Note: the PDK is modified. The flow below ran on ASAP7 with modified .lib files, in which the cells' delays, pin capacitances and power were randomly rescaled. The results are therefore not those of the original ASAP7. The other PDK files (.lef, .gds, wire RC) are unchanged.

## config.mk

```make
export PLATFORM = asap7
export DESIGN_NAME = gate_tx_serializer_flat
export DESIGN_NICKNAME = d
export VERILOG_FILES = /design/src/rtl/gate_link_pkg.sv /design/src/rtl/gate_tx_serializer_if.sv /design/src/rtl/gate_tx_fifo.sv /design/src/rtl/gate_tx_serializer.sv /design/src/flat_wrapper.sv
export SDC_FILE = /design/constraint.sdc
export NUM_CORES = 1
export LEC_CHECK = 0
export BUFFER_PORTS_ARGS = -buffer_cell BUFx2_ASAP7_75t_R
export CAP_MARGIN = 20
export CORE_ASPECT_RATIO = 0.5
export CORE_MARGIN = 1
export CORE_UTILIZATION = 56
export CORNER = TC
export DETAILED_ROUTE_END_ITERATION = 8
export GPL_TIMING_DRIVEN = 0
export PLACE_DENSITY = 0.76
export SETUP_SLACK_MARGIN = 50.0
export SLEW_MARGIN = 20
export SYNTH_ARGS = -nofsm -noshare
export SYNTH_HDL_FRONTEND = slang
export SYNTH_HIERARCHICAL = 1
export SYNTH_MINIMUM_KEEP_SIZE = 0
export SYNTH_SLANG_ARGS = --single-unit
export TC_NLDM_LIB_FILES = /design/modified/asap7sc7p5t_AO_RVT_TT_nldm_211120.lib /design/modified/asap7sc7p5t_INVBUF_RVT_TT_nldm_220122.lib /design/modified/asap7sc7p5t_OA_RVT_TT_nldm_211120.lib /design/modified/asap7sc7p5t_SIMPLE_RVT_TT_nldm_211120.lib /design/modified/asap7sc7p5t_SEQ_RVT_TT_nldm_220123.lib
```

## constraint.sdc

```tcl
# times in ps, capacitances in fF
create_clock -name i_clk -period 670 [get_ports i_clk]
set_input_delay 33.5 -clock i_clk [delete_from_list [all_inputs] [get_ports i_clk]]
set_output_delay 33.5 -clock i_clk [all_outputs]
set_load 3 [all_outputs]
```

## src/rtl/gate_link_pkg.sv

```systemverilog
// rtl/gate_link_pkg.sv - shared types, line levels and parity helper for the gate transmit stage
package gate_link_pkg;

  typedef enum logic [2:0] {
    IDLE   = 3'd0,
    START  = 3'd1,
    DATA   = 3'd2,
    PARITY = 3'd3,
    STOP   = 3'd4
  } tx_state_e;

  localparam logic LINE_IDLE = 1'b1;
  localparam logic START_BIT = 1'b0;
  localparam logic STOP_BIT  = 1'b1;

  // Even parity bit over a zero-extended word (words up to 64 bits)
  function automatic logic even_parity(input logic [63:0] d);
    return ^d;
  endfunction

endpackage

```

## src/rtl/gate_tx_serializer_if.sv

```systemverilog
// rtl/gate_tx_serializer_if.sv - data-source / sequencer handshake bundle for one gate
interface gate_tx_serializer_if #(
  parameter int DATA_W = 8
);
  logic [DATA_W-1:0] i_data;
  logic              i_valid;
  logic              o_full;
  logic              i_tx_start;
  logic              o_tx_ready;
  logic              o_tx_line;
  logic              o_busy;
  logic              o_underrun;

  modport master (
    output i_data, i_valid, i_tx_start,
    input  o_full, o_tx_ready, o_tx_line, o_busy, o_underrun
  );

  modport slave (
    input  i_data, i_valid, i_tx_start,
    output o_full, o_tx_ready, o_tx_line, o_busy, o_underrun
  );
endinterface

```

## src/rtl/gate_tx_fifo.sv

```systemverilog
// rtl/gate_tx_fifo.sv - small synchronous word FIFO feeding the serializer
module gate_tx_fifo #(
  parameter int DEPTH = 4,
  parameter int WIDTH = 8
) (
  input  logic             i_clk,
  input  logic             i_rst_n,
  input  logic             i_push,
  input  logic             i_pop,
  input  logic [WIDTH-1:0] i_din,
  output logic [WIDTH-1:0] o_dout,
  output logic             o_full,
  output logic             o_empty
);
  localparam int AW = (DEPTH > 1) ? $clog2(DEPTH) : 1;

  logic [WIDTH-1:0] mem_q [DEPTH];
  logic [AW-1:0]    wr_q, wr_d;
  logic [AW-1:0]    rd_q, rd_d;
  logic [AW:0]      cnt_q, cnt_d;
  logic             do_push, do_pop;

  assign o_full  = (cnt_q == (AW+1)'(DEPTH));
  assign o_empty = (cnt_q == '0);
  assign o_dout  = mem_q[rd_q];

  // Writes while full and reads while empty are silently ignored
  assign do_push = i_push && !o_full;
  assign do_pop  = i_pop && !o_empty;

  // Pointer and occupancy next-state; pointers wrap because DEPTH is a power of two
  always_comb begin
    wr_d  = do_push ? wr_q + AW'(1) : wr_q;
    rd_d  = do_pop ? rd_q + AW'(1) : rd_q;
    cnt_d = cnt_q;
    if (do_push && !do_pop) cnt_d = cnt_q + (AW+1)'(1);
    else if (!do_push && do_pop) cnt_d = cnt_q - (AW+1)'(1);
  end

  // Pointer and occupancy registers; reset empties the buffer
  always_ff @(posedge i_clk or negedge i_rst_n) begin
    if (!i_rst_n) begin
      wr_q  <= '0;
      rd_q  <= '0;
      cnt_q <= '0;
    end else begin
      wr_q  <= wr_d;
      rd_q  <= rd_d;
      cnt_q <= cnt_d;
    end
  end

  // Storage array, no reset needed since occupancy gates every read
  always_ff @(posedge i_clk) begin
    if (do_push) mem_q[wr_q] <= i_din;
  end

endmodule

```

## src/rtl/gate_tx_serializer.sv

```systemverilog
// rtl/gate_tx_serializer.sv - per-gate buffered framed serializer with start/parity/stop bits
module gate_tx_serializer #(
  parameter int DATA_W     = 8,
  parameter int CLK_DIV    = 4,
  parameter int FIFO_DEPTH = 4
) (
  input  logic                 i_clk,
  input  logic                 i_rst_n,
  gate_tx_serializer_if.slave  bus
);
  import gate_link_pkg::*;

  localparam int DIV_W = (CLK_DIV > 1) ? $clog2(CLK_DIV) : 1;
  localparam int IDX_W = (DATA_W > 1) ? $clog2(DATA_W) : 1;
  localparam logic [DIV_W-1:0] DIV_LAST = DIV_W'(CLK_DIV - 1);
  localparam logic [IDX_W-1:0] IDX_LAST = IDX_W'(DATA_W - 1);

  tx_state_e         state_q, state_d;
  logic [DIV_W-1:0]  div_q, div_d;
  logic [IDX_W-1:0]  idx_q, idx_d;
  logic [DATA_W-1:0] shift_q, shift_d;
  logic              parity_q, parity_d;
  logic              line_q, line_d;
  logic              busy_q;
  logic              underrun_q;

  logic [DATA_W-1:0] fifo_dout;
  logic              fifo_full, fifo_empty;
  logic              is_idle, start_ok, div_last;

  assign is_idle  = (state_q == IDLE);
  assign start_ok = bus.i_tx_start && is_idle && !fifo_empty;
  assign div_last = (div_q == DIV_LAST);

  gate_tx_fifo #(
    .DEPTH (FIFO_DEPTH),
    .WIDTH (DATA_W)
  ) u_fifo (
    .i_clk   (i_clk),
    .i_rst_n (i_rst_n),
    .i_push  (bus.i_valid),
    .i_pop   (start_ok),
    .i_din   (bus.i_data),
    .o_dout  (fifo_dout),
    .o_full  (fifo_full),
    .o_empty (fifo_empty)
  );

  assign bus.o_full     = fifo_full;
  assign bus.o_tx_ready = is_idle && !fifo_empty;
  assign bus.o_tx_line  = line_q;
  assign bus.o_busy     = busy_q;
  assign bus.o_underrun = underrun_q;

  // Frame sequencing: line_d always carries the level of the bit entered next cycle
  always_comb begin
    state_d  = state_q;
    div_d    = is_idle ? '0 : (div_last ? '0 : div_q + DIV_W'(1));
    idx_d    = idx_q;
    shift_d  = shift_q;
    parity_d = parity_q;
    line_d   = line_q;
    case (state_q)
      IDLE: begin
        idx_d = '0;
        if (start_ok) begin
          state_d  = START;
          shift_d  = fifo_dout;
          parity_d = even_parity(64'(fifo_dout));
          line_d   = START_BIT;
        end
      end
      START: if (div_last) begin
        state_d = DATA;
        idx_d   = '0;
        line_d  = shift_q[0];
      end
      DATA: if (div_last) begin
        if (idx_q == IDX_LAST) begin
          state_d = PARITY;
          idx_d   = '0;
          line_d  = parity_q;
        end else begin
          idx_d   = idx_q + IDX_W'(1);
          shift_d = shift_q >> 1;
          line_d  = shift_d[0];
        end
      end
      PARITY: if (div_last) begin
        state_d = STOP;
        line_d  = STOP_BIT;
      end
      STOP: if (div_last) begin
        state_d = IDLE;
        line_d  = LINE_IDLE;
      end
      default: begin
        state_d = IDLE;
        line_d  = LINE_IDLE;
      end
    endcase
  end

  // Serializer state; reset aborts any frame and returns the line high at once
  always_ff @(posedge i_clk or negedge i_rst_n) begin
    if (!i_rst_n) begin
      state_q    <= IDLE;
      div_q      <= '0;
      idx_q      <= '0;
      shift_q    <= '0;
      parity_q   <= 1'b0;
      line_q     <= LINE_IDLE;
      busy_q     <= 1'b0;
      underrun_q <= 1'b0;
    end else begin
      state_q    <= state_d;
      div_q      <= div_d;
      idx_q      <= idx_d;
      shift_q    <= shift_d;
      parity_q   <= parity_d;
      line_q     <= line_d;
      busy_q     <= (state_d != IDLE);
      underrun_q <= bus.i_tx_start && is_idle && fifo_empty;
    end
  end

endmodule

```

## src/flat_wrapper.sv

```systemverilog
// flat-port wrapper written by rule: the top's interface ports become plain ports
module gate_tx_serializer_flat import gate_link_pkg::*;
#(
  parameter int DATA_W     = 8,
  parameter int CLK_DIV    = 4,
  parameter int FIFO_DEPTH = 4
)
  (i_clk, i_rst_n, bus_i_data, bus_i_valid, bus_i_tx_start, bus_o_full, bus_o_tx_ready, bus_o_tx_line, bus_o_busy, bus_o_underrun);
  gate_tx_serializer_if #(.DATA_W(DATA_W)) bus_i ();
  input  logic i_clk;
  input  logic i_rst_n;
  input wire logic [$bits(bus_i.i_data)-1:0] bus_i_data;
  input wire logic [$bits(bus_i.i_valid)-1:0] bus_i_valid;
  input wire logic [$bits(bus_i.i_tx_start)-1:0] bus_i_tx_start;
  output wire logic [$bits(bus_i.o_full)-1:0] bus_o_full;
  output wire logic [$bits(bus_i.o_tx_ready)-1:0] bus_o_tx_ready;
  output wire logic [$bits(bus_i.o_tx_line)-1:0] bus_o_tx_line;
  output wire logic [$bits(bus_i.o_busy)-1:0] bus_o_busy;
  output wire logic [$bits(bus_i.o_underrun)-1:0] bus_o_underrun;
  assign bus_i.i_data = bus_i_data;
  assign bus_i.i_valid = bus_i_valid;
  assign bus_i.i_tx_start = bus_i_tx_start;
  assign bus_o_full = bus_i.o_full;
  assign bus_o_tx_ready = bus_i.o_tx_ready;
  assign bus_o_tx_line = bus_i.o_tx_line;
  assign bus_o_busy = bus_i.o_busy;
  assign bus_o_underrun = bus_i.o_underrun;
  gate_tx_serializer #(.DATA_W(DATA_W), .CLK_DIV(CLK_DIV), .FIFO_DEPTH(FIFO_DEPTH)) u_core (.i_clk(i_clk), .i_rst_n(i_rst_n), .bus(bus_i));
endmodule
```

## asap7_excerpts/config.mk

```make
# From asap7/config.mk (excerpt)
# The design's config.mk overrides what is set with ?=.
export DONT_USE_CELLS          = *x1p*_ASAP7* *xp*_ASAP7*
export DONT_USE_CELLS          += SDF* ICG*
export IO_PLACER_H             ?= M4
export IO_PLACER_V             ?= M5
export MIN_ROUTING_LAYER       ?= M2
export MIN_CLK_ROUTING_LAYER   ?= M4
export MAX_ROUTING_LAYER       ?= M7
```

## asap7_excerpts/tech.lef

```lef
# From asap7/lef/asap7_tech_1x_201209.lef (excerpt)
LAYER M1
  TYPE ROUTING ;
  DIRECTION VERTICAL ;
  PITCH 0.036 ;
  WIDTH 0.018 ;
END M1
LAYER M2
  TYPE ROUTING ;
  DIRECTION HORIZONTAL ;
  WIDTH 0.018 ;
  PITCH 0.045 0.036 ;
END M2
LAYER M3
  TYPE ROUTING ;
  DIRECTION VERTICAL ;
  PITCH 0.036 ;
  WIDTH 0.018 ;
END M3
LAYER M4
  TYPE ROUTING ;
  DIRECTION HORIZONTAL ;
  PITCH 0.048 ;
  WIDTH 0.024 ;
END M4
LAYER M5
  TYPE ROUTING ;
  DIRECTION VERTICAL ;
  PITCH 0.048 ;
  WIDTH 0.024 ;
END M5
LAYER M6
  TYPE ROUTING ;
  DIRECTION HORIZONTAL ;
  PITCH 0.064 ;
  WIDTH 0.032 ;
END M6
LAYER M7
  TYPE ROUTING ;
  DIRECTION VERTICAL ;
  PITCH 0.064 ;
  WIDTH 0.032 ;
  TYPE ROUTING ;
  DIRECTION VERTICAL ;
END M7
# From asap7/lef/asap7sc7p5t_28_R_1x_220121a.lef (excerpt)
SITE asap7sc7p5t
  CLASS CORE ;
  SIZE 0.054 BY 0.270 ;
END asap7sc7p5t
```

## asap7_excerpts/setRC.tcl

```tcl
# From asap7/setRC.tcl (excerpt)
# kohm/um and fF/um, for estimates until the routed wires are extracted.
set_layer_rc -layer M2 -resistance 4.62311E-02 -capacitance 1.84542E-01
set_layer_rc -layer M3 -resistance 3.63251E-02 -capacitance 1.53955E-01
set_layer_rc -layer M4 -resistance 2.03083E-02 -capacitance 1.89434E-01
set_layer_rc -layer M5 -resistance 1.93005E-02 -capacitance 1.71593E-01
set_layer_rc -layer M6 -resistance 1.18619E-02 -capacitance 1.76146E-01
set_layer_rc -layer M7 -resistance 1.25311E-02 -capacitance 1.47030E-01
set_wire_rc -signal -resistance 3.23151E-02 -capacitance 1.73323E-01
set_wire_rc -clock -resistance 5.13971E-02 -capacitance 1.44549E-01
```

## asap7_excerpts/modified/cells.lib

```liberty
/* modified .lib (not the original values) */
/* Excerpt of the modified library that the flow read. Cells: for some kinds of gate, the type with
   the most instances after synthesis of run 1. Some cells of the worst setup path after layout of
   run 1 are included. Delay tables are given for some arcs of that path, cut to the rows and
   columns near its slews and loads. Where several tables fit an arc's edges, the slowest sets its
   delay; tables that set no delay on this path are left out. The other tables are samples, cut to
   their first index points. All files have the units and conditions of the first. Other cells,
   attributes and tables are omitted. */
/* /design/modified/asap7sc7p5t_AO_RVT_TT_nldm_211120.lib (modified) */
library (asap7sc7p5t_AO_RVT_TT_nldm_211120) {
  delay_model : table_lookup;
  capacitive_load_unit (1,ff);
  leakage_power_unit : "1pW";
  time_unit : "1ps";
  voltage_unit : "1V";
  input_threshold_pct_fall : 50;
  input_threshold_pct_rise : 50;
  nom_voltage : 0.7;
  output_threshold_pct_fall : 50;
  output_threshold_pct_rise : 50;
  slew_lower_threshold_pct_fall : 10;
  slew_lower_threshold_pct_rise : 10;
  slew_upper_threshold_pct_fall : 90;
  slew_upper_threshold_pct_rise : 90;
  lu_table_template (delay_template_7x7_x1) {
    variable_1 : input_net_transition;
    variable_2 : total_output_net_capacitance;
  }
  power_lut_template (power_template_7x7_x1) {
    variable_1 : input_transition_time;
    variable_2 : total_output_net_capacitance;
  }
  cell (AO21x1_ASAP7_75t_R) {
    area : 0.08748;
    leakage_power () {
      value : 95.8531;
    }
    pin (Y) {
      direction : output;
      function : "(A1 * A2) + (B)";
      timing () {
        related_pin : "A1";
        timing_sense : positive_unate;
        timing_type : combinational;
        cell_rise (delay_template_7x7_x1) {
          index_1 ("5, 10");
          index_2 ("0.72, 1.44");
          values ( \
            "12.9579, 15.5013", \
            "13.819, 16.361" \
          );
        }
      }
      internal_power () {
        related_pin : "B";
        when : "(!A1 * !A2)";
        rise_power (power_template_7x7_x1) {
          index_1 ("5, 10");
          index_2 ("0.72, 1.44, 2.88");
          values ( \
            "0.122297, 0.127202, 0.131218", \
            "0.117264, 0.121892, 0.126055" \
          );
        }
      }
    }
    pin (A1) {
      direction : input;
      capacitance : 0.517103;
      rise_capacitance : 0.517103;
      fall_capacitance : 0.509155;
    }
    pin (A2) {
      direction : input;
      capacitance : 0.530119;
      rise_capacitance : 0.530119;
      fall_capacitance : 0.529737;
    }
    pin (B) {
      direction : input;
      capacitance : 0.530785;
      rise_capacitance : 0.524994;
      fall_capacitance : 0.530785;
    }
  }
}
/* /design/modified/asap7sc7p5t_INVBUF_RVT_TT_nldm_220122.lib (modified) */
library (asap7sc7p5t_INVBUF_RVT_TT_nldm_211120) {
  lu_table_template (delay_template_7x7_x1) {
    variable_1 : input_net_transition;
    variable_2 : total_output_net_capacitance;
  }
  cell (BUFx12f_ASAP7_75t_R) {
    area : 0.26244;
    pin (Y) {
      direction : output;
      function : "A";
      timing () {
        related_pin : "A";
        timing_sense : positive_unate;
        timing_type : combinational;
        cell_rise (delay_template_7x7_x1) {
          index_1 ("10, 20");
          index_2 ("5.76, 11.52, 23.04");
          values ( \
            "14.5865, 16.8104, 20.6817", \
            "17.3668, 19.5801, 23.4542" \
          );
        }
      }
    }
    pin (A) {
      direction : input;
      capacitance : 2.67088;
      rise_capacitance : 2.67088;
      fall_capacitance : 2.66921;
    }
  }
  cell (BUFx2_ASAP7_75t_R) {
    area : 0.0729;
    leakage_power () {
      value : 102.319;
    }
    pin (Y) {
      direction : output;
      function : "A";
    }
    pin (A) {
      direction : input;
      capacitance : 0.609078;
      rise_capacitance : 0.609078;
      fall_capacitance : 0.609022;
    }
  }
  cell (INVx1_ASAP7_75t_R) {
    area : 0.04374;
    leakage_power () {
      value : 34.2764;
    }
    pin (Y) {
      direction : output;
      function : "!A";
    }
    pin (A) {
      direction : input;
      capacitance : 0.588932;
      rise_capacitance : 0.588932;
      fall_capacitance : 0.588665;
    }
  }
  cell (INVx5_ASAP7_75t_R) {
    area : 0.10206;
    pin (Y) {
      direction : output;
      function : "!A";
      timing () {
        related_pin : "A";
        timing_sense : negative_unate;
        timing_type : combinational;
        cell_rise (delay_template_7x7_x1) {
          index_1 ("10, 20");
          index_2 ("2.88, 5.76");
          values ( \
            "8.72774, 11.4333", \
            "11.5396, 15.1317" \
          );
        }
      }
    }
    pin (A) {
      direction : input;
      capacitance : 2.76212;
      rise_capacitance : 2.7616;
      fall_capacitance : 2.76212;
    }
  }
}
/* /design/modified/asap7sc7p5t_OA_RVT_TT_nldm_211120.lib (modified) */
library (asap7sc7p5t_OA_RVT_TT_nldm_211120) {
  lu_table_template (delay_template_7x7_x1) {
    variable_1 : input_net_transition;
    variable_2 : total_output_net_capacitance;
  }
  cell (OA211x2_ASAP7_75t_R) {
    area : 0.11664;
    pin (Y) {
      direction : output;
      function : "(A1 * B * C) + (A2 * B * C)";
      timing () {
        related_pin : "B";
        timing_sense : positive_unate;
        timing_type : combinational;
        when : "(A1 * A2 * C)";
        cell_fall (delay_template_7x7_x1) {
          index_1 ("10, 20, 40");
          index_2 ("1.44, 2.88");
          values ( \
            "40.1506, 44.5571", \
            "43.748, 48.1333", \
            "52.0233, 56.3506" \
          );
        }
      }
    }
    pin (A1) {
      direction : input;
      capacitance : 0.449045;
      rise_capacitance : 0.444473;
      fall_capacitance : 0.449045;
    }
    pin (A2) {
      direction : input;
      capacitance : 0.475555;
      rise_capacitance : 0.475319;
      fall_capacitance : 0.475555;
    }
    pin (B) {
      direction : input;
      capacitance : 0.362307;
      rise_capacitance : 0.362307;
      fall_capacitance : 0.356545;
    }
    pin (C) {
      direction : input;
      capacitance : 0.372098;
      rise_capacitance : 0.372098;
      fall_capacitance : 0.364188;
    }
  }
  cell (OA21x2_ASAP7_75t_R) {
    area : 0.10206;
    leakage_power () {
      value : 129.81;
    }
    pin (Y) {
      direction : output;
      function : "(A1 * B) + (A2 * B)";
    }
    pin (A1) {
      direction : input;
      capacitance : 0.510309;
      rise_capacitance : 0.503373;
      fall_capacitance : 0.510309;
    }
    pin (A2) {
      direction : input;
      capacitance : 0.5381;
      rise_capacitance : 0.53721;
      fall_capacitance : 0.5381;
    }
    pin (B) {
      direction : input;
      capacitance : 0.526842;
      rise_capacitance : 0.526842;
      fall_capacitance : 0.519902;
    }
  }
}
/* /design/modified/asap7sc7p5t_SIMPLE_RVT_TT_nldm_211120.lib (modified) */
library (asap7sc7p5t_SIMPLE_RVT_TT_nldm_211120) {
  lu_table_template (delay_template_7x7_x1) {
    variable_1 : input_net_transition;
    variable_2 : total_output_net_capacitance;
  }
  power_lut_template (power_template_7x7_x1) {
    variable_1 : input_transition_time;
    variable_2 : total_output_net_capacitance;
  }
  cell (AND3x1_ASAP7_75t_R) {
    area : 0.08748;
    leakage_power () {
      value : 76.5776;
    }
    pin (Y) {
      direction : output;
      function : "(A * B * C)";
      timing () {
        related_pin : "C";
        timing_sense : positive_unate;
        timing_type : combinational;
        cell_fall (delay_template_7x7_x1) {
          index_1 ("40, 80, 160");
          index_2 ("2.88, 5.76");
          values ( \
            "22.3345, 28.6125", \
            "27.4384, 33.7349", \
            "34.4435, 40.818" \
          );
        }
      }
    }
    pin (A) {
      direction : input;
      capacitance : 0.583857;
      rise_capacitance : 0.583211;
      fall_capacitance : 0.583857;
    }
    pin (B) {
      direction : input;
      capacitance : 0.547485;
      rise_capacitance : 0.547485;
      fall_capacitance : 0.53569;
    }
    pin (C) {
      direction : input;
      capacitance : 0.546767;
      rise_capacitance : 0.546767;
      fall_capacitance : 0.533884;
    }
  }
  cell (FAx1_ASAP7_75t_R) {
    area : 0.20412;
    leakage_power () {
      value : 116.704;
    }
    pin (CON) {
      direction : output;
      function : "(!A * !B) + (!A * !CI) + (!B * !CI)";
      timing () {
        related_pin : "CI";
        timing_sense : negative_unate;
        timing_type : combinational;
        when : "(!A * B)";
        cell_rise (delay_template_7x7_x1) {
          index_1 ("5, 10, 20");
          index_2 ("2.88, 5.76");
          values ( \
            "30.7707, 50.2268", \
            "32.085, 51.7236", \
            "34.742, 54.346" \
          );
        }
      }
    }
    pin (SN) {
      direction : output;
      function : "(A * B * !CI) + (A * !B * CI) + (!A * B * CI) + (!A * !B * !CI)";
    }
    pin (A) {
      direction : input;
      capacitance : 2.17408;
      rise_capacitance : 2.16972;
      fall_capacitance : 2.17408;
    }
    pin (B) {
      direction : input;
      capacitance : 2.37608;
      rise_capacitance : 2.37507;
      fall_capacitance : 2.37608;
    }
    pin (CI) {
      direction : input;
      capacitance : 1.77841;
      rise_capacitance : 1.77584;
      fall_capacitance : 1.77841;
    }
  }
  cell (NAND2x1_ASAP7_75t_R) {
    area : 0.08748;
    leakage_power () {
      value : 64.7772;
    }
    pin (Y) {
      direction : output;
      function : "(!A) + (!B)";
      timing () {
        related_pin : "A";
        timing_sense : negative_unate;
        timing_type : combinational;
        cell_rise (delay_template_7x7_x1) {
          index_1 ("5, 10, 20");
          index_2 ("0.72, 1.44");
          values ( \
            "7.8866, 10.1394", \
            "9.1903, 11.517", \
            "11.9705, 14.2534" \
          );
        }
      }
      internal_power () {
        related_pin : "B";
        rise_power (power_template_7x7_x1) {
          index_1 ("5, 10");
          index_2 ("0.72, 1.44, 2.88");
          values ( \
            "0.27727, 0.288299, 0.297233", \
            "0.266362, 0.275003, 0.284999" \
          );
        }
      }
    }
    pin (A) {
      direction : input;
      capacitance : 1.02979;
      rise_capacitance : 1.02979;
      fall_capacitance : 0.99213;
    }
    pin (B) {
      direction : input;
      capacitance : 1.02994;
      rise_capacitance : 1.0284;
      fall_capacitance : 1.02994;
    }
  }
  cell (NOR2x1_ASAP7_75t_R) {
    area : 0.08748;
    leakage_power () {
      value : 46.7758;
    }
    pin (Y) {
      direction : output;
      function : "(!A * !B)";
      timing () {
        related_pin : "A";
        timing_sense : negative_unate;
        timing_type : combinational;
        cell_rise (delay_template_7x7_x1) {
          index_1 ("5, 10");
          index_2 ("0.72, 1.44");
          values ( \
            "7.21701, 9.39869", \
            "8.38622, 10.5851" \
          );
        }
      }
    }
    pin (A) {
      direction : input;
      capacitance : 0.781061;
      rise_capacitance : 0.75172;
      fall_capacitance : 0.781061;
    }
    pin (B) {
      direction : input;
      capacitance : 0.7934;
      rise_capacitance : 0.7934;
      fall_capacitance : 0.791474;
    }
  }
  cell (OR3x1_ASAP7_75t_R) {
    area : 0.08748;
    leakage_power () {
      value : 76.0656;
    }
    pin (Y) {
      direction : output;
      function : "(A) + (B) + (C)";
      timing () {
        related_pin : "C";
        timing_sense : positive_unate;
        timing_type : combinational;
        cell_fall (delay_template_7x7_x1) {
          index_1 ("5, 10, 20, 40");
          index_2 ("0.72, 1.44, 2.88");
          values ( \
            "31.5955, 35.6353, 42.3493", \
            "32.8536, 36.918, 43.6417", \
            "35.2136, 39.2724, 45.9683", \
            "39.381, 43.4797, 50.2219" \
          );
        }
      }
    }
    pin (A) {
      direction : input;
      capacitance : 0.567849;
      rise_capacitance : 0.567849;
      fall_capacitance : 0.565836;
    }
    pin (B) {
      direction : input;
      capacitance : 0.53094;
      rise_capacitance : 0.520073;
      fall_capacitance : 0.53094;
    }
    pin (C) {
      direction : input;
      capacitance : 0.531214;
      rise_capacitance : 0.519334;
      fall_capacitance : 0.531214;
    }
  }
  cell (TIEHIx1_ASAP7_75t_R) {
    area : 0.04374;
    leakage_power () {
      value : 0.710235;
    }
    pin (H) {
      direction : output;
      function : "1";
    }
  }
  cell (XNOR2x2_ASAP7_75t_R) {
    area : 0.16038;
    leakage_power () {
      value : 260.191;
    }
    pin (Y) {
      direction : output;
      function : "(A * B) + (!A * !B)";
      timing () {
        related_pin : "A";
        timing_sense : positive_unate;
        timing_type : combinational;
        when : "B";
        cell_rise (delay_template_7x7_x1) {
          index_1 ("5, 10, 20");
          index_2 ("1.44, 2.88");
          values ( \
            "14.3002, 16.7136", \
            "15.0542, 17.4673", \
            "16.5223, 18.9274" \
          );
        }
      }
    }
    pin (A) {
      direction : input;
      capacitance : 1.06992;
      rise_capacitance : 1.06523;
      fall_capacitance : 1.06992;
    }
    pin (B) {
      direction : input;
      capacitance : 1.03438;
      rise_capacitance : 1.03438;
      fall_capacitance : 0.919347;
    }
  }
}
/* /design/modified/asap7sc7p5t_SEQ_RVT_TT_nldm_220123.lib (modified) */
library (asap7sc7p5t_SEQ_RVT_TT_nldm_220123) {
  lu_table_template (delay_template_7x7) {
    variable_1 : input_net_transition;
    variable_2 : total_output_net_capacitance;
  }
  power_lut_template (passive_power_template_7x1) {
    variable_1 : input_transition_time;
  }
  cell (DFFASRHQNx1_ASAP7_75t_R) {
    area : 0.37908;
    pin (QN) {
      direction : output;
      function : "IQN";
      timing () {
        related_pin : "CLK";
        timing_sense : non_unate;
        timing_type : rising_edge;
        cell_fall (delay_template_7x7) {
          index_1 ("10, 20");
          index_2 ("5.76, 11.52, 23.04");
          values ( \
            "83.1982, 105.034, 144.195", \
            "86.5951, 108.433, 147.594" \
          );
        }
      }
    }
    pin (CLK) {
      direction : input;
      capacitance : 0.490673;
      rise_capacitance : 0.490673;
      fall_capacitance : 0.488762;
    }
    pin (D) {
      direction : input;
      capacitance : 0.59538;
      rise_capacitance : 0.59538;
      fall_capacitance : 0.59228;
    }
    pin (RESETN) {
      direction : input;
      capacitance : 0.784177;
      rise_capacitance : 0.784177;
      fall_capacitance : 0.781563;
    }
    pin (SETN) {
      direction : input;
      capacitance : 1.14422;
      rise_capacitance : 1.14187;
      fall_capacitance : 1.14422;
    }
    ff (IQN,IQNN) {
      clear : "!SETN";
      clocked_on : "CLK";
      next_state : "!D";
      preset : "!RESETN";
    }
  }
  cell (DFFHQNx1_ASAP7_75t_R) {
    area : 0.2916;
    leakage_power () {
      value : 151.626;
    }
    pin (QN) {
      direction : output;
      function : "IQN";
    }
    pin (CLK) {
      direction : input;
      capacitance : 0.50322;
      rise_capacitance : 0.502935;
      fall_capacitance : 0.50322;
      internal_power () {
        when : "(!D * !QN)";
        fall_power (passive_power_template_7x1) {
          index_1 ("5, 10");
          values ( \
            "0.877971, 0.87272" \
          );
        }
      }
    }
    pin (D) {
      direction : input;
      capacitance : 0.592351;
      rise_capacitance : 0.592351;
      fall_capacitance : 0.589048;
    }
    ff (IQN,IQNN) {
      clocked_on : "CLK";
      next_state : "!D";
    }
  }
}
```

The following results are with the modified .lib, not the original.
# ---- Word level (Yosys, flattened, before mapping)
# Memory sizes are Yosys's and may differ from the RTL's.
# Index checks and enable logic that the tools add are counted.
# W data, S select, Z words.
dict set report totals {
  ff_bits 27
  output_inout_bits 5
  elab_cells 81
  ramBits 32
  memories 1
  input_bits 12
}
# memory depth width rd rd_clocked_by_memory_dff write_ports line_no
set mem_list {}
lappend mem_list {u_core.u_fifo.mem_q 4 8 1 0 1 gate_tx_fifo.sv:17} ;# logic [WIDTH-1:0] mem_q [DEPTH];
dict set report classes {
  mux 27
  eq_ne 12
  reduce_logical 24
  addsub 6
}
# operator count
set op_table {}
lappend op_table {{$reduce_xor A64 Y1} 1}
lappend op_table {{$mux W3} 11}
lappend op_table {{$mux W8} 3}
lappend op_table {{$pmux W8 S2} 1}
lappend op_table {{$pmux W3 S5} 1}
lappend op_table {{$eq A3 B3 Y1 const B} 3}
lappend op_table {{$pmux W3 S3} 1}
lappend op_table {{$logic_and A1 B1 Y1} 8}
lappend op_table {{$reduce_and A4 Y1} 2}
lappend op_table {{$mux W1} 7}
lappend op_table {{$add A2 B1 Y2 const B} 3}
lappend op_table {{$add A3 B1 Y3 const B} 2}
lappend op_table {{$eq A3 B2 Y1 const B} 2}
lappend op_table {{$logic_not A3 Y1} 2}
lappend op_table {{$ne A2 B1 Y1 const B} 3}
lappend op_table {{$reduce_bool A3 Y1} 2}
lappend op_table {{$logic_not A1 Y1} 4}
lappend op_table {{$mux W2} 2}
lappend op_table {{$ne A2 B2 Y1 const B} 2}
lappend op_table {{$pmux W1 S4} 1}
lappend op_table {{$reduce_bool A2 Y1} 2}
lappend op_table {{$eq A3 B1 Y1 const B} 1}
lappend op_table {{$reduce_and A3 Y1} 1}
lappend op_table {{$sub A3 B1 Y3 const B} 1}
lappend op_table {{3 further kinds} 3}

# ---- Logic depth before layout (Yosys ltp)
# Gate-level depths: netlist of run 1.
dict set report depth {
  ltp_word 7
  depth_mapped 14
}

# ---- Modules after synthesis
# Netlist of run 1, hierarchy kept.
# mod seq_area_each_um2 area_per_inst_um2 cells_each n_inst
set modules_own_cells {}
lappend modules_own_cells {gate_tx_fifo 11.985 28.533 229 1}
lappend modules_own_cells {gate_tx_serializer 7.582 18.560 131 1}

# ---- Worst setup path before layout of run 1
# OpenSTA, ideal clock, no wires.
dict set report synth_timing {
  path_type {register to register}
  from {register u_core.u_fifo.cnt_q[1]}
  to {register u_core.u_fifo.cnt_q[2]}
  setup_time_ps 8.3
  required_ps 661.7
  stages_incl_launch_ff 15
  synth_period_minus_slack_ps 452.6
  slack_ps 217.4
  t_arrival_ps 444.3
  path_cell_list {DFFASRHQNx1 > AND3x1 > OR3x1 > BUFx6f > INVx5 > BUFx12f > INVx1 > OR2x2 > OA211x2 > BUFx2 > FAx1 > INVx2 > OR3x1 > OA211x2 > OR4x1}
}
dict set report synth_via {
  elab_chain_len 7
}
# element line_no
set synth_rtl {}
lappend synth_rtl {{from (decl)} gate_tx_fifo.sv:20} ;# logic [AW:0] cnt_q, cnt_d;
lappend synth_rtl {{from (signal assigned)} gate_tx_fifo.sv:49} ;# cnt_q <= cnt_d;
lappend synth_rtl {{$logic_not A3 Y1 *} gate_tx_fifo.sv:24} ;# assign o_empty = (cnt_q == '0);
lappend synth_rtl {{via u_core.fifo_empty} gate_tx_serializer.sv:28} ;# logic fifo_full, fifo_empty;
lappend synth_rtl {{$logic_not A1 Y1 *} gate_tx_serializer.sv:32} ;# assign start_ok = bus.i_tx_start && is_idle && !fifo_empty;
lappend synth_rtl {{$logic_and A1 B1 Y1 *} gate_tx_serializer.sv:32}
lappend synth_rtl {{via u_core.start_ok} gate_tx_serializer.sv:29} ;# logic is_idle, start_ok, div_last;
lappend synth_rtl {{$logic_and A1 B1 Y1 *} gate_tx_fifo.sv:29} ;# assign do_pop = i_pop && !o_empty;
lappend synth_rtl {{$logic_not A1 Y1} gate_tx_fifo.sv:36} ;# if (do_push && !do_pop) cnt_d = cnt_q + (AW+1)'(1);
lappend synth_rtl {{$logic_and A1 B1 Y1} gate_tx_fifo.sv:36}
lappend synth_rtl {{$mux W3 or $reduce_bool A2 Y1 (tied branches)} -}
# The timed path passes the listed nets; every way through them passes the cells marked *. The select of a mux whose other input is x is not followed.
# A chain may end at the register's enable or synchronous reset.

# ---- Final worst setup path of run 1
# Ends and elaborated chain as after synthesis.

# ---- The excerpt's cells in the synthesized netlist of run 1
# lib_cell count total_area_um2
set synth_cells_by_type {}
lappend synth_cells_by_type {AO21x1 44 3.849}
lappend synth_cells_by_type {INVx1 44 1.925}
lappend synth_cells_by_type {NAND2x1 36 3.149}
lappend synth_cells_by_type {DFFHQNx1 32 9.331}
lappend synth_cells_by_type {DFFASRHQNx1 27 10.235}
lappend synth_cells_by_type {AND3x1 26 2.274}
lappend synth_cells_by_type {OA21x2 25 2.552}
lappend synth_cells_by_type {OA211x2 16 1.866}
lappend synth_cells_by_type {OR3x1 13 1.137}
lappend synth_cells_by_type {NOR2x1 11 0.962}
lappend synth_cells_by_type {XNOR2x2 10 1.604}
lappend synth_cells_by_type {BUFx2 10 0.729}
lappend synth_cells_by_type {TIEHIx1 2 0.087}
lappend synth_cells_by_type {BUFx12f 1 0.262}
lappend synth_cells_by_type {FAx1 1 0.204}
lappend synth_cells_by_type {INVx5 1 0.102}
lappend synth_cells_by_type {{types not in the excerpt (18)} 61 6.823}
lappend synth_cells_by_type {{all cells} 360 47.093}

# ---- Slew, load and delay along the final worst setup path of run 1
# Extracted parasitics: loads include the wires, and delays are computed at the effective capacitance, not at the whole load.
dict set report layout_launch {
  path_type {register to register}
  launch_clock_arrival_ps 53.7
}
# lib_cell pins edges wire_delay_in_ps input_transition_ps fanout load_cap_fF cell_delay_ps
set layout_arcs {}
lappend layout_arcs {DFFASRHQNx1 {CLK -> QN} {rise -> fall} 0.0 18.9 7 7.37 91.6}
lappend layout_arcs {AND3x1 {C -> Y} {fall -> fall} 1.4 70.7 5 3.54 27.5}
lappend layout_arcs {OR3x1 {B -> Y} {fall -> fall} 0.4 19.1 1 1.58 39.4}
lappend layout_arcs {BUFx6f {A -> Y} {fall -> fall} 0.2 20.4 6 7.98 20.8}
lappend layout_arcs {INVx5 {A -> Y} {fall -> rise} 1.9 14.2 2 3.41 10.4}
lappend layout_arcs {BUFx12f {A -> Y} {rise -> rise} 0.3 11.5 17 13.87 16.2}
lappend layout_arcs {INVx1 {A -> Y} {rise -> fall} 3.5 18.3 4 2.38 17.8}
lappend layout_arcs {OR2x2 {A -> Y} {fall -> fall} 0.1 22.5 2 1.62 31.9}
lappend layout_arcs {OA211x2 {B -> Y} {fall -> fall} 0.1 13.4 1 0.63 38.9}
lappend layout_arcs {BUFx2 {A -> Y} {fall -> fall} 0.0 13.8 1 1.92 19.3}
lappend layout_arcs {FAx1 {CI -> CON} {fall -> rise} 0.3 9.9 4 3.28 34.7}
lappend layout_arcs {INVx2 {A -> Y} {rise -> fall} 0.2 71.1 2 1.14 15.9}
lappend layout_arcs {OR3x1 {C -> Y} {fall -> fall} 0.1 18.6 1 0.61 34.3}
lappend layout_arcs {OA211x2 {B -> Y} {fall -> fall} 0.1 12.4 1 0.73 38.8}
lappend layout_arcs {OR4x1 {A -> Y} {fall -> fall} 0.1 14.1 1 0.82 38.5}
dict set report layout_capture {
  t_arrival_ps 538.3
  required_ps 720.0
  slack_ps 181.7
}

The following results are with the modified .lib, not the original.
==> impl_metrics.ini, run 1 <==
[grt]
grtUsageTotal = 0.0885
grt_remaining_overflow = 0
grt_pass1_wl_mm = 1.41
grt_max_degree = 28
grt_pass1_vias = 3050

[logic_synthesis]
synth_top_area_frac = 0.217
netlist_top_cells_count = 44 x AO21x1, 44 x INVx1, 36 x NAND2x1, 32 x DFFHQNx1, 27 x DFFASRHQNx1
synth.distinct_cells = 34
synth_area_leaders = DFFASRHQNx1 22%, DFFHQNx1 20%, AO21x1 8.2%
synth.ff_latch_count = 59
ys_warn_count = 34
synth_seq_area_share = 0.415
synth_flop_cell = DFFHQNx1
yosysTopAreaCell = DFFASRHQNx1
netlist_area_um2 = 47.1
avgSynthCellArea_um2 = 0.131
synth-async-reset-ratio = 0.458
postSynthCellCount = 360

[power]
seqPwrFrac = 0.340
p_int_mw = 0.665
p_comb_frac = 0.521
p_total_mw = 0.933
p_per_area_nw_per_um2 = 17400
vdd_drop_max_v = 0.00764
switchingPower_mw = 0.268
power.share.clock = 0.139
leakage_nw = 29.2
switching_share = 0.287

[timing]
finalSetupViolCount = 0
finalCritPeriodShare = 0.729
slew_headroom = 0.650
worst_pin_slew_ps = 112
rsz0062_at_grt = false
hold_ws_ps = 2.05
setup_ws_ps = 182
drv_slew = 0
finalHoldViolations = 0
min_period_ps = 488
skew_ps = 3.62
fmax_mhz = 2050
final.setup.tns_ps = 0

[clocking]
ctsResizeCount = 0
numClockSinks = 59
cts_buffers = 9
cts_tree = built
cts.clk_slew.worst_paths_ps = 19
htreeDepth = 3
insertion_delay_ps = 55
cts_buffer_depth = 2
root_buffer = BUFx4

[floorplanning]
core_area_um2 = 80.1
chipHeight_um = 8.48
initial_core_util = 0.588
io_pins = 17
row_count = 23
die_area_um2 = 127
fp.dieW_um = 15.0

[drt]
drcViolationCount = 0
vias = 3261
top_layer_used = M5
routed_wl_um = 848
route.m3.wl_um = 411
wl_m4_um = 76
wl_m2_um = 349
firstDrtPassIters = 3
viasPerCell = 6.89
wl_per_cell_um = 1.79
postRouteAntennaNets = 0
drt_iter0_drc = 80

[placed_design]
preCtsSetupSlack_ps = 189
dpl.hpwl_um = 617
gp_congestion = 0.556
portBuffers = 16
dp_cells = 447

[layout]
final_cells = 473
final_nets = 435
diodes = 0
drive_above_1_share = 0.307
syn2layout_area_growth_pct = 13.7

[setup_path]
start_kind = register
crit_type = register to register
cp.arrival_ps = 538
cp.required_ps = 720
end_kind = register
critPathMaxFanout = 17

[run_status]
run_status = finished, final reports clean

[job]
drv_cap = 0

[hold_path]
hp-class = primary input to register
## flip-flops by register name, indices dropped and copies added, names as in the netlist
signal and flops:
u_core/div_q 2, u_core/u_fifo/mem_q 32, u_core/idx_q 3, u_core/parity_q 1, u_core/u_fifo/wr_q 2, u_core/u_fifo/cnt_q 3, u_core/bus.o_underrun 1, u_core/u_fifo/rd_q 2
u_core/state_q 3, u_core/bus.o_tx_line 1, u_core/shift_q 8, u_core/bus.o_busy 1
## timing repair
action,in CTS,in global routing
hold endpoints to repair,35,0
hold buffers,10,0
setup buffers,0,0
## kinds of logic after synthesis
kind of cell	synth area share
AOI/OAI and AO/OA	0.237
buffers and inverters	0.0839
xor gates and xnor gates	0.0443
adders and majority gates	0.00433
DFF	0.415
other	0.00186
and+or+nand+nor	0.213
## power by group through the flow
| stage | clock (mW) | combinational, mW | sequential, mW |
|---|---|---|---|
| after detailed placement | 0 | 0.484 | 0.323 |
| after global routing | 0.133 | 0.505 | 0.320 |
| after floorplan | 0 | 0.442 | 0.317 |
| after global placement | 0 | 0.477 | 0.322 |
| after CTS | 0.130 | 0.487 | 0.317 |
| final | 0.129 | 0.487 | 0.317 |
## critical path: stages (launching register included)
cell and delay [ps]:
DFFASRHQNx1 92, AND3x1 28, OR3x1 39, BUFx6f 21, INVx5 10, BUFx12f 16, INVx1 18, OR2x2 32
OA211x2 39, BUFx2 19, FAx1 35, INVx2 16, OR3x1 34, OA211x2 39, OR4x1 38
## final timing paths
kind,depth (start not counted),slack (ps),startpoint,to
max,14,182,u_core/u_fifo/cnt_q[1],u_core/u_fifo/cnt_q[2]
min,3,2,bus_i_tx_start,u_core/bus.o_underrun
max reg2reg,14,182,u_core/u_fifo/cnt_q[1],u_core/u_fifo/cnt_q[2]
min reg2reg,2,62,u_core/u_fifo/mem_q[3][5],u_core/u_fifo/mem_q[3][5]
max in group asynchronous,2,609,i_rst_n,u_core/bus.o_tx_line
min in group asynchronous,2,4,i_rst_n,u_core/div_q[0]
## per-stage QoR
step,instance area [µm²],util
after floorplan,48.2,-
after global placement,50.7,0.633
after detailed placement,50.7,0.633
after CTS,53.6,0.668
after global routing,53.6,0.668
final,53.6,0.668
## cell type report
type	instances	area [µm²]
Multi-Input combinational cell	233	23.5
Clock buffer	13	1.94
Clock inverter	3	0.190
Inverter	47	2.14
Tie cell	27	1.18
Buffer	19	1.81
Sequential cell	59	19.6
Timing Repair Buffer	26	1.90
Fill cell	406	26.6
Tap cell	46	1.34
## placed cells by master (no fill, tap or decap), drive strengths merged, types with 3 or more instances in the layout
cell type and count:
OR3 13, XOR2 3, NOR2 12, OA21 25
INV 50, AO21 44, BUF 58, XNOR2 10
AOI21 3, DFFHQN 32, TIEHI 27, OAI21 17
AND2 9, OA211 16, DFFASRHQN 27, AND3 26
OR4 6, NAND2 37
## layer usage
layer	GRT usage	vias to the layer above
M1	-	1301
M4	0.0345	12
M6	0	0
M3	0.173	171
M5	0.0230	0
M7	0	-
M2	0.201	1777
No activity file was read; power rests on OpenSTA's default activity.
==> run 2, diff against run 1 <==
ABC_AREA = 1   (was default)
clock period = 480 ps   (was 670 ps; I/O delays follow)
The following results are with the modified .lib, not the original.
==> run 2 against run 1 <==
Against the previous run:
- worst hold slack gained 2.7 ps
- critical path depth decreased by 1
- sequential cell count is the same
- clock power is 64% higher
- via count shrank 4.3%
- final cell count rose by 4.2%
- sequential share of layout area down 2.6 points
- setup slack got worse by 53 ps
- global-route usage fell by 0.89 points
- final area rose by 7.6%
- core utilization down 0.15 points
- routed wire length down 5.2%
==> impl_metrics.ini, run 2 <==
[clocking]
root_buffer = BUFx4
ctsResizeCount = 0
cts_tree = built
htreeDepth = 3
cts_buffers = 9
cts_buffer_depth = 2
cts.clk_slew.worst_paths_ps = 21
numClockSinks = 59
cts_setup_buffers = 0
insertion_delay_ps = 54

[floorplanning]
io_pins = 17
initial_core_util = 0.582
fp.dieW_um = 15.4
row_count = 24
chipHeight_um = 8.70
die_area_um2 = 134
core_area_um2 = 86.4

[layout]
n_fill_cell = 449
regMostFlops = u_core/u_fifo/mem_q
layout_common_cells = 63 x INVx1, 57 x NOR2x1, 48 x AOI21x1
final_nets = 453
reg_top3 = u_core/u_fifo/mem_q: 32 flops, u_core/shift_q: 8 flops
drive_above_1_share = 0.285
largest_reg_flops = 32
post-route-cell-area_um2 = 57.6
final_cells = 493
final_common_cell = INVx1
syn2layout_area_growth_pct = 14.5
utilization = 0.667
diodes = 0

[logic_synthesis]
yosysTopAreaCell = DFFASRHQNx1
synth-async-reset-ratio = 0.458
synth_top_area_frac = 0.203
synth.distinct_cells = 29
ys_warn_count = 34
postSynthCellCount = 373
netlist_area_um2 = 50.3
synth.ff_latch_count = 59
avgSynthCellArea_um2 = 0.135
synth_most_common_cell = INVx1
synth_area_leaders = DFFASRHQNx1 20%, DFFHQNx1 19%, AOI21x1 11%
netlist_top_cells_count = 63 x INVx1, 57 x NOR2x1, 48 x AOI21x1, 32 x DFFHQNx1, 31 x NAND2x1
synth_seq_area_share = 0.389
synth_flop_cell = DFFHQNx1

[setup_path]
crit_path_frequent_cell = INVx1
cp.required_ps = 517
end_kind = register
crit_chain = NAND3x1 > INVx1 > INVx1 > AND3x4 > BUFx12f > INVx1 > AOI21x1 > NOR2x1 > FAx1 > INVx1 > AOI21x1 > NOR2x1 > XOR2x2
crit_type = register to register
cp.arrival_ps = 389
crit_path_top_delay_cell = DFFASRHQNx1
start_kind = register
critPathMaxFanout = 7
slowest_delay_ps = 88

[drt]
drt_iter0_drc = 70
viasPerCell = 6.33
wl_per_cell_um = 1.63
firstDrtPassIters = 4
drcViolationCount = 0
routed_wl_um = 804
vias = 3120
postRouteAntennaNets = 0

[grt]
grt_max_degree = 27
grt_remaining_overflow = 0
grtUsageTotal = 0.0797
grt_pass1_vias = 2975
grt_pass1_wl_mm = 1.37

[power]
leakage_nw = 31.9
vdd_drop_max_v = 0.00738
p_per_area_nw_per_um2 = 23100
p_total_mw = 1.33

[timing]
min_period_ps = 352
setup_ws_ps = 128
hold_ws_ps = 4.76
finalSetupViolCount = 0
slew_headroom = 0.672
finalCritPeriodShare = 0.732
rsz0062_at_grt = false
fmax_mhz = 2840
final.setup.tns_ps = 0
finalHoldViolations = 0
worst_pin_slew_ps = 105
drv_slew = 0
skew_ps = 4.00

[placed_design]
dpl.hpwl_um = 584
gp_congestion = 0.566
dpl_cell_area_um2 = 54.0
preCtsSetupSlack_ps = 137
portBuffers = 16
dp_cells = 462

[hold_path]
hp-class = primary input to register

[job]
drv_cap = 0

[run_status]
run_status = finished, final reports clean
-- run 2: final cells by class --
type                       count  area, µm²  share of cell area
clock inverter                 2      0.160             0.00278
timing repair buffer          31       2.26              0.0392
inverter                      64       2.83              0.0491
clock buffer                  14       2.38              0.0412
buffer                        14       2.46              0.0428
tap                           48       1.40              0.0243
multi-input combinational    234       25.4               0.441
tie                           27       1.18              0.0205
sequential                    59       19.6               0.340
-- run 2: logic make-up after synthesis --
logic type,after synthesis,synth area share
buffers and inverters,78,0.105
AOI/OAI and AO/OA,83,0.190
adders and majority gates,1,0.00406
other,2,0.00174
DFF,59,0.389
xor gates and xnor gates,15,0.0478
and+or+nand+nor,135,0.263
-- run 2: worst max-delay path, delay by kind of cell (launching register included) --
family / cells / cell delay (ps)
adder cells (fa/ha/maj): 1 / 29
XOR/XNOR: 1 / 21
flip-flops: 1 / 88
AND/OR/NAND/NOR: 4 / 79
AO/OA/AOI/OAI: 2 / 37
buffers and inverters: 5 / 79
-- run 2: routing by layer --
layer / routed length, µm / global-route usage / part of all wire / vias to the layer above
M1: - / - / - / 1255
M2: 323 / 0.173 / 0.40 / 1742
M3: 412 / 0.163 / 0.51 / 108
M4: 53 / 0.0298 / 0.066 / 15
M5: 14 / 0.0204 / 0.017 / 0
M6: 0 / 0 / 0 / 0
M7: 0 / 0 / 0 / -
-- run 2: timing repair --
item	CTS	global route
endpoints found under the setup margin	0	0
hold buffers	15	0
endpoints found under the hold margin	61	0
-- run 2: path summary, 6_finish.rpt --
kind / slack (ps) / cells after the start / end / from
setup / recovery: 128 / 13 / u_core/u_fifo/cnt_q[2] / u_core/u_fifo/cnt_q[1]
hold / removal: 5 / 4 / u_core/bus.o_tx_line / bus_i_tx_start
setup reg to reg: 128 / 13 / u_core/u_fifo/cnt_q[2] / u_core/u_fifo/cnt_q[1]
hold reg to reg: 61 / 3 / u_core/u_fifo/mem_q[0][2] / u_core/u_fifo/mem_q[0][2]
max in group asynchronous: 414 / 5 / u_core/u_fifo/wr_q[1] / i_rst_n
min in group asynchronous: 6 / 5 / u_core/bus.o_tx_line / i_rst_n
-- run 2: power breakdown --
group | internal, mW | switching, mW | leakage (nW)
clock network | 0.150 | 0.0617 | 2.64
registers | 0.398 | 0.0505 | 7.92
logic | 0.394 | 0.279 | 21.3
total | 0.942 | 0.391 | 31.9
==> run 3, diff against run 2 <==
PLACE_DENSITY = 0.79   (was 0.76)
clock period = 300 ps   (was 480 ps; I/O delays follow)
The following results are with the modified .lib, not the original.
==> run 3 against run 2 <==
Against the previous run:
- sequential share of layout area is 0.54 points lower
- critical path depth is the same
- global-route usage is 0.054 points lower
- critical path type unchanged
- sequential power rose by 55%
==> impl_metrics.ini, run 3 (same netlist as run 2, synthesis figures left out) <==
[placed_design]
portBuffers = 16
dpl.hpwl_um = 577
preCtsSetupSlack_ps = -37.0
gp_congestion = 0.566

[floorplanning]
fp.dieW_um = 15.4
core_area_um2 = 86.4
initial_core_util = 0.582
io_pins = 17
chipHeight_um = 8.70
die_area_um2 = 134
row_count = 24

[setup_path]
critPathLaunch = u_core/u_fifo/cnt_q[0]
end_kind = register
cp.arrival_ps = 312
crit_type = register to register
timing.rr.start = u_core/u_fifo/cnt_q[0]
critPathMaxFanout = 2
start_kind = register
cp.required_ps = 336
ff2ff_path_depth = 13

[layout]
largest_reg_flops = 32
seq_area_um2 = 19.6
reg_top3 = u_core/u_fifo/mem_q: 32 flops, u_core/shift_q: 8 flops
utilization = 0.677
syn2layout_area_growth_pct = 16.3
multi_input_area_um2 = 25.4
drive_above_1_share = 0.321
regMostFlops = u_core/u_fifo/mem_q
n_fill_cell = 447
final_common_cell = INVx1
diodes = 0
layout_common_cells = 60 x INVx1, 57 x NOR2x1, 48 x AOI21x1
final_nets = 472

[drt]
wl_m4_um = 52
viasPerCell = 6.19
wl_per_cell_um = 1.56
drcViolationCount = 0
drt_iter0_drc = 44
routed_wl_um = 798
postRouteAntennaNets = 0
firstDrtPassIters = 4
wl_m2_um = 326
top_layer_used = M5
vias = 3168
route.m3.wl_um = 405

[clocking]
insertion_delay_ps = 53
cts_tree = built
numClockSinks = 59
cts_buffers = 9
cts.clk_slew.worst_paths_ps = 19
root_buffer = BUFx4
htreeDepth = 3
cts_buffer_depth = 2

[timing]
worst_pin_slew_ps = 107
finalHoldViolations = 0
rsz0062_at_grt = true
slew_headroom = 0.667
fmax_mhz = 3620
setup_ws_ps = 23.6
finalCritPeriodShare = 0.921
skew_ps = 3.02
min_period_ps = 276
drv_slew = 0
final.setup.tns_ps = 0
finalSetupViolCount = 0

[run_status]
run_status = finished, final reports clean

[grt]
grt_pass1_wl_mm = 1.37
grt_max_degree = 27
grt_pass1_vias = 3087
grt_remaining_overflow = 0
grtUsageTotal = 0.0792

[power]
p_total_mw = 2.08
p_per_area_nw_per_um2 = 35500
vdd_drop_max_v = 0.00984
leakage_nw = 32.8

[hold_path]
min_from = bus_i_data[2]
hp-class = primary input to register
whs_path_depth = 4

[job]
drv_cap = 0
[run 3: changes by cell type in the layout (fill, tap and decap cells not counted)]
cell	previous run	this run
INVx4	1	4
INVx1	63	60
INVx2	0	3
BUFx16f	4	0
BUFx10	0	1
BUFx3	1	18
BUFx6f	4	5
BUFx2	34	35
[run 3: final timing paths]
kind                            slack, ps                   endpoint
max in group asynchronous             229            u_core/div_q[1]
worst max-delay path                   24     u_core/u_fifo/cnt_q[2]
worst min-delay path                    4  u_core/u_fifo/mem_q[2][2]
worst max register to register         24     u_core/u_fifo/cnt_q[2]
min in group asynchronous              12       u_core/bus.o_tx_line
worst min register to register         61          u_core/shift_q[1]
[run 3: worst max-delay path, cell delays in order (launching register included)]
cell,delay (ps)
DFFASRHQNx1,68
NAND3x1,21
INVx2,12
INVx2,11
AND3x4,18
BUFx12f,13
INVx4,5
AOI21x1,11
NOR2x1,12
FAx1,25
INVx1,19
AOI21x1,13
NOR2x1,9
XOR2x2,21
[run 3: per-layer routing]
metal  global-route usage  vias to the layer above
M7                      0                        -
M5                 0.0201                        0
M6                      0                        0
M4                 0.0281                       14
M3                  0.162                      125
M2                  0.173                     1736
M1                      -                     1293
[run 3: layout make-up]
type	count	share of cell area
buffer	14	0.0436
clock buffer	11	0.0222
clock inverter	5	0.00647
inverter	64	0.0498
multi-input combinational	234	0.434
sequential	59	0.334
tap	48	0.0239
tie	27	0.0202
timing repair buffer	50	0.0662
[run 3: power by group]
group	internal, mW	total [mW]	switching, mW
combinational	0.684	1.16	0.480
sequential	0.637	0.694	0.0571
clock	0.131	0.223	0.0923
[run 3: metrics by stage]
stage	cell area, µm²	hold slack [ps]	std cells
final	58.6	4.47	512
after CTS	58.1	3.16	508
after detailed placement	54.0	31.9	462
after global placement	54.0	32.4	462
after floorplan	51.5	-11.9	398
after global routing	58.6	3.93	512
[run 3: timing repair]
action	in CTS	in global routing
pin swaps	4	4
setup buffers	12	4
setup endpoints to repair	9	5
hold endpoints to repair	63	0
resized for setup	3	4
gates cloned	0	0
hold buffers	18	0
